[src/rtl/mpmc10_cache_fill.sv]
// rtl/mpmc10_cache_fill.sv - cache line fill engine: read set, tag compare, dirty victim evict, set write-back
package mpmc10_pkg;
    localparam int CACHE_ASSOC    = 4;
    localparam int CACHE_TAG_BITS = 19;

    typedef struct packed {
        logic [CACHE_TAG_BITS-1:0] tag;
        logic                      modified;
        logic [127:0]              data;
    } mpmc10_cache_line_t;

    typedef struct packed {
        mpmc10_cache_line_t [CACHE_ASSOC-1:0] lines;
    } mpmc10_quad_cache_line_t;
endpackage

module mpmc10_cache_fill
    import mpmc10_pkg::*;
#(
    parameter int AMSB     = 28,
    parameter int IDX_BITS = 6
) (
    input  logic                    clk,
    input  logic                    rst_n,
    input  logic                    fill_valid_i,
    output logic                    fill_ready_o,
    input  logic [AMSB:0]           fill_adr_i,
    input  logic [127:0]            fill_dat_i,
    output logic                    ram_rd_o,
    output logic [IDX_BITS-1:0]     ram_adr_o,
    input  mpmc10_quad_cache_line_t ram_dat_i,
    output logic                    ram_we_o,
    output mpmc10_quad_cache_line_t ram_dat_o,
    output logic                    evict_valid_o,
    input  logic                    evict_ready_i,
    output logic [AMSB:0]           evict_adr_o,
    output logic [127:0]            evict_dat_o,
    output logic                    busy_o
);

    localparam int TAG_W = AMSB - IDX_BITS - 3;

    typedef enum logic [2:0] {
        S_IDLE  = 3'd0,
        S_RDSET = 3'd1,
        S_CMP   = 3'd2,
        S_EVICT = 3'd3,
        S_WRSET = 3'd4
    } state_e;

    state_e                  state_q, state_d;
    logic [AMSB:4]           adr_q, adr_d;
    logic [127:0]            dat_q, dat_d;
    mpmc10_quad_cache_line_t set_q, set_d;
    logic [1:0]              way_q, way_d;
    logic                    miss_q, miss_d;
    logic [1:0]              rr_q, rr_d;

    logic [TAG_W-1:0]        adr_tag;
    logic [IDX_BITS-1:0]     adr_idx;
    logic                    hit;
    logic [1:0]              hit_way;
    logic [1:0]              sel_way;
    logic                    sel_modified;
    logic                    unused_ok;

    assign adr_tag   = adr_q[AMSB:IDX_BITS+4];
    assign adr_idx   = adr_q[IDX_BITS+3:4];
    // Fills are whole lines; the byte offset carries no information here.
    assign unused_ok = ^fill_adr_i[3:0];

    // Descending scan so the lowest-numbered matching way is the one kept.
    always_comb begin
        hit     = 1'b0;
        hit_way = 2'd0;
        for (int w = CACHE_ASSOC - 1; w >= 0; w--) begin
            if (ram_dat_i.lines[w].tag == adr_tag) begin
                hit     = 1'b1;
                hit_way = 2'(w);
            end
        end
    end

    assign sel_way      = hit ? hit_way : rr_q;
    assign sel_modified = ram_dat_i.lines[sel_way].modified;

    always_ff @(posedge clk or negedge rst_n) begin
        if (!rst_n) begin
            state_q <= S_IDLE;
        end else begin
            state_q <= state_d;
        end
    end

    always_ff @(posedge clk or negedge rst_n) begin
        if (!rst_n) begin
            adr_q  <= '0;
            dat_q  <= '0;
            set_q  <= '0;
            way_q  <= '0;
            miss_q <= 1'b0;
            rr_q   <= '0;
        end else begin
            adr_q  <= adr_d;
            dat_q  <= dat_d;
            set_q  <= set_d;
            way_q  <= way_d;
            miss_q <= miss_d;
            rr_q   <= rr_d;
        end
    end

    always_comb begin
        state_d = state_q;
        case (state_q)
            S_IDLE:  if (fill_valid_i) state_d = S_RDSET;
            S_RDSET: state_d = S_CMP;
            // A dirty hit is left alone so fill data never clobbers newer writes.
            S_CMP: begin
                if (sel_modified) state_d = hit ? S_IDLE : S_EVICT;
                else              state_d = S_WRSET;
            end
            S_EVICT: if (evict_ready_i) state_d = S_WRSET;
            S_WRSET: state_d = S_IDLE;
            default: state_d = S_IDLE;
        endcase
    end

    always_comb begin
        adr_d  = adr_q;
        dat_d  = dat_q;
        set_d  = set_q;
        way_d  = way_q;
        miss_d = miss_q;
        rr_d   = rr_q;
        case (state_q)
            S_IDLE: begin
                if (fill_valid_i) begin
                    adr_d = fill_adr_i[AMSB:4];
                    dat_d = fill_dat_i;
                end
            end
            S_CMP: begin
                set_d  = ram_dat_i;
                way_d  = sel_way;
                miss_d = !hit;
            end
            S_WRSET: begin
                if (miss_q) rr_d = rr_q + 2'd1;
            end
            default: ;
        endcase
    end

    always_comb begin
        fill_ready_o  = (state_q == S_IDLE);
        busy_o        = (state_q != S_IDLE);
        ram_rd_o      = (state_q == S_RDSET);
        ram_we_o      = (state_q == S_WRSET);
        evict_valid_o = (state_q == S_EVICT);
        ram_adr_o     = adr_idx;
        evict_adr_o   = {set_q.lines[way_q].tag, adr_idx, 4'h0};
        evict_dat_o   = set_q.lines[way_q].data;
        ram_dat_o     = set_q;
        ram_dat_o.lines[way_q].tag      = adr_tag;
        ram_dat_o.lines[way_q].modified = 1'b0;
        ram_dat_o.lines[way_q].data     = dat_q;
    end

endmodule

[config.mk]
export PLATFORM = ihp-sg13g2
export DESIGN_NAME = mpmc10_cache_fill
export DESIGN_NICKNAME = d
export VERILOG_FILES = /design/src/rtl/mpmc10_cache_fill.sv
export SDC_FILE = /design/constraint.sdc
export NUM_CORES = 2
export LEC_CHECK = 0
export ABC_AREA = 1
export BUFFER_PORTS_ARGS = -buffer_cell sg13g2_buf_2
export CORE_AREA = 18 18 505 508
export CTS_BUF_LIST = sg13g2_buf_4 sg13g2_buf_8 sg13g2_buf_16
export CTS_CLUSTER_SIZE = 7
export DETAILED_ROUTE_END_ITERATION = 8
export DIE_AREA = 0 0 523 526
export GPL_TIMING_DRIVEN = 0
export PLACE_DENSITY = 0.58
export SLEW_MARGIN = 0
export SYNTH_ARGS = -nofsm -noshare
export SYNTH_HDL_FRONTEND = slang
export SYNTH_SLANG_ARGS = --single-unit
[constraint.sdc]
create_clock -name clk -period 1.6 [get_ports clk]
set_input_delay 0.32 -clock clk [delete_from_list [all_inputs] [get_ports clk]]
set_output_delay 0.32 -clock clk [all_outputs]
set_load 0.01 [all_outputs]
==> metrics <==
Slew HR=between 70% and 80%; final WL=approximately 460 mm; failing checks=fanout limit, setup timing; status=finished, violations left; IO Count=about 1,500; largest net degree at the start of global routing=17; Worst-Skew Late Latency=~0.40 ns; Distinct cells, synth=28; Core ar.=about 240,000 um2; Slew Limit Fails=0; gr ovfl total=0; hold path depth=3; max-fanout violation count=2; DP Wirelength=between 300 and 400 mm; GPL Wtd Cong=between 0.6 and 0.7; CP arrival=around 1.8 ns; Detailed Route Iter0 Violations=approximately 5,600; Detail Route Antenna Nets=0; vias in the first global route=roughly 45,000; CP Max Fanout=8; CTS clock-pin slew for the worst setup and hold paths=0.03 ns; maximum vdd drop=around 27,000 uV; Setup Skew=~0.021 ns; first-pass GRT wire length=about 570 mm; CTS H-tree lvls=4; commonest non-fill, non-tap cell in the layout=buf_2; Peak Freq=0.4638 GHz; P_leak=8808 nW; Final setup viols=1,560; CTS Buffer Depth=3; Buffers on Ports=1,504; most frequent cells in the layout=buf_2, dfrbpq_1, mux2_1; PwrDens=roughly 1300 nW/um2; Synth Cell Area=between 70,000 and 80,000 um2; fillers=13,297; layout cell share with drive strength beyond 1=37.89%; tap cells=0; clock sink total=753; GRT Overall Usage=between 20% and 30%; Worst Path Required=1.28 ns; Final Util=between 40 and 50%; min cycle time layout=roughly 2.2 ns; startpoint types=register; initial antenna violation count=13; fin cells=6,742; Cells after Synth=3,983; Hold/Removal Path Class=input port to register; max-cap violation count=0; yosys warns=1; register area share after synthesis=between 50% and 60%; Die H=approximately 530 um; r2r worst-path depth=8; DRC=0; initial core utilization=~30%; Metal4 routed WL=slightly below 40 mm; syn avg cell area=approximately 18 um2; final hold violation count=0; average routed wire per standard cell=roughly 68 um; worst slew pin tran=~0.56 ns; Layout area overhead=66.33%; Site Rows=129; clock root buffer=buf_16; placed cells=5,907; WL Metal3=approximately 230 mm; RSZ-0062 raised after global routing=yes; CTS Buf Count=roughly 130; DR pass1 iterations=5; dpl ws=-2.506 ns; Final WS setup=-0.5560 ns; kind of critical path=register to primary output; Nets=~7,500; CTS tree=built; synthesized flop and latch total=approximately 750; fin crit share=134.7%; via/cell ratio=~7.2; vias=48,285; wire length on Metal2=approximately 180 mm; Critical Path End Type=primary output; die width=523 um; Die Area=roughly 280,000 um2
-- metrics by stage --
| step | cell area [um2] | hold WS (ns) | TNS, ns | total power [mW] |
|---|---|---|---|---|
| after floorplan | 70070 | 0.2582 | 0 | 66.91 |
| after global placement | 83710 | 0.2773 | -7030.06 | 103.2 |
| after detailed placement | 86740 | 0.2803 | -1431.16 | 105.7 |
| after CTS | 109100 | 0.00006251 | -578.91 | 137.5 |
| after global routing | 116500 | -0.02300 | -516.56 | 150.1 |
| final | 116500 | 0.1205 | -406.79 | 146.9 |
-- cells in the mapped netlist --
cell type | instances | area [um2]
nor2b_2 | 1 | 12.70
inv_1 | 161 | 876.4
and2_1 | 1 | 9.072
a22oi_1 | 295 | 3200
xnor2_1 | 52 | 754.8
o21ai_1 | 161 | 1461
nor3_1 | 5 | 45.36
nand2_1 | 352 | 2555
tielo | 1 | 7.258
buf_2 | 41 | 372.0
dfrbpq_1 | 753 | 36890
xor2_1 | 14 | 203.2
nor2b_1 | 8 | 72.58
inv_4 | 1 | 10.89
nor3_2 | 3 | 48.99
nand2b_1 | 1 | 9.072
nor2_2 | 23 | 250.4
buf_8 | 18 | 424.6
a21o_1 | 1 | 12.70
buf_1 | 275 | 1996
nor2_1 | 603 | 4376
nand3_1 | 16 | 145.2
mux2_1 | 588 | 10670
nand3b_1 | 2 | 25.40
inv_8 | 6 | 108.9
buf_16 | 1 | 45.36
a21oi_1 | 593 | 5380
nand2_2 | 7 | 76.20
-- flip-flops by register name, summed over array words and instances (netlist names) --
| name | count |
|---|---|
| dat_q | 128 |
| state_q | 3 |
| miss_q | 1 |
| rr_q | 2 |
| set_q | 592 |
| way_q | 2 |
| adr_q | 25 |
-- power breakdown --
part,internal [mW],switching (mW)
sequential,38.5,5.32
combinational,37.4,47.3
clock,11.7,6.67
total,87.6,59.3
-- cells by family (layout without fill, tap and decap cells) --
kind of cell | Yosys count | count (layout) | synth area share, %
compound gates | 1050 | 1050 | 14.35
xor+xnor | 66 | 66 | 1.368
buf+inv | 503 | 3257 | 5.474
flops | 753 | 753 | 52.67
mux | 588 | 588 | 15.23
other cells | 1 | 6 | 0.01036
simple gates | 1022 | 1022 | 10.89
-- layer usage --
layer   share of wire, %  GRT usage, %
Metal3                51         37.96
Metal2                39         40.65
Metal4               8.5         2.706
Metal5               1.5        0.8260
-- final cells by class --
type | count | area (um2) | share of cell area [%]
tie cells | 4 | 29.03 | 0.02492
flip-flops and latches | 753 | 36890 | 31.66
plain buffers | 327 | 6664 | 5.720
diodes | 2 | 10.89 | 0.009344
multi-input cells | 2726 | 30850 | 26.48
clock buffers | 130 | 5875 | 5.043
inverters | 168 | 1011 | 0.8674
repair buffers | 2632 | 35180 | 30.19
-- final timing paths --
| check | endpoint | from | slack [ns] |
|---|---|---|---|
| setup / recovery | ram_dat_o[148] | way_q[1] | -0.56 |
| hold / removal | dat_q[45] | fill_dat_i[45] | 0.12 |
| setup reg to reg | set_q[351] | state_q[1] | -0.50 |
| hold reg to reg | rr_q[0] | rr_q[0] | 0.30 |
| max in group asynchronous | set_q[41] | rst_n | -0.54 |
| min in group asynchronous | set_q[219] | rst_n | 0.90 |
-- repair_timing --
| action | in CTS | in global routing |
|---|---|---|
| pin swaps | 89 | 59 |
| setup buffers | 158 | 77 |
| resized for setup | 1272 | 491 |
| hold buffers | 334 | 151 |
| gates cloned | 0 | 0 |
| setup endpoints to repair | 1567 | 1705 |
| endpoints found under the hold margin | 334 | 151 |
-- worst max-delay path, cell delays in order (launching register included) --
cell      delay, ns
dfrbpq_2       0.20
buf_8          0.08
nor2_2         0.06
buf_8          0.10
buf_16         0.08
buf_16         0.08
buf_16         0.10
buf_1          0.15
buf_2          0.21
nor2_1         0.06
a21oi_1        0.16
buf_2          0.15
Power figures use the tool's default switching activity.
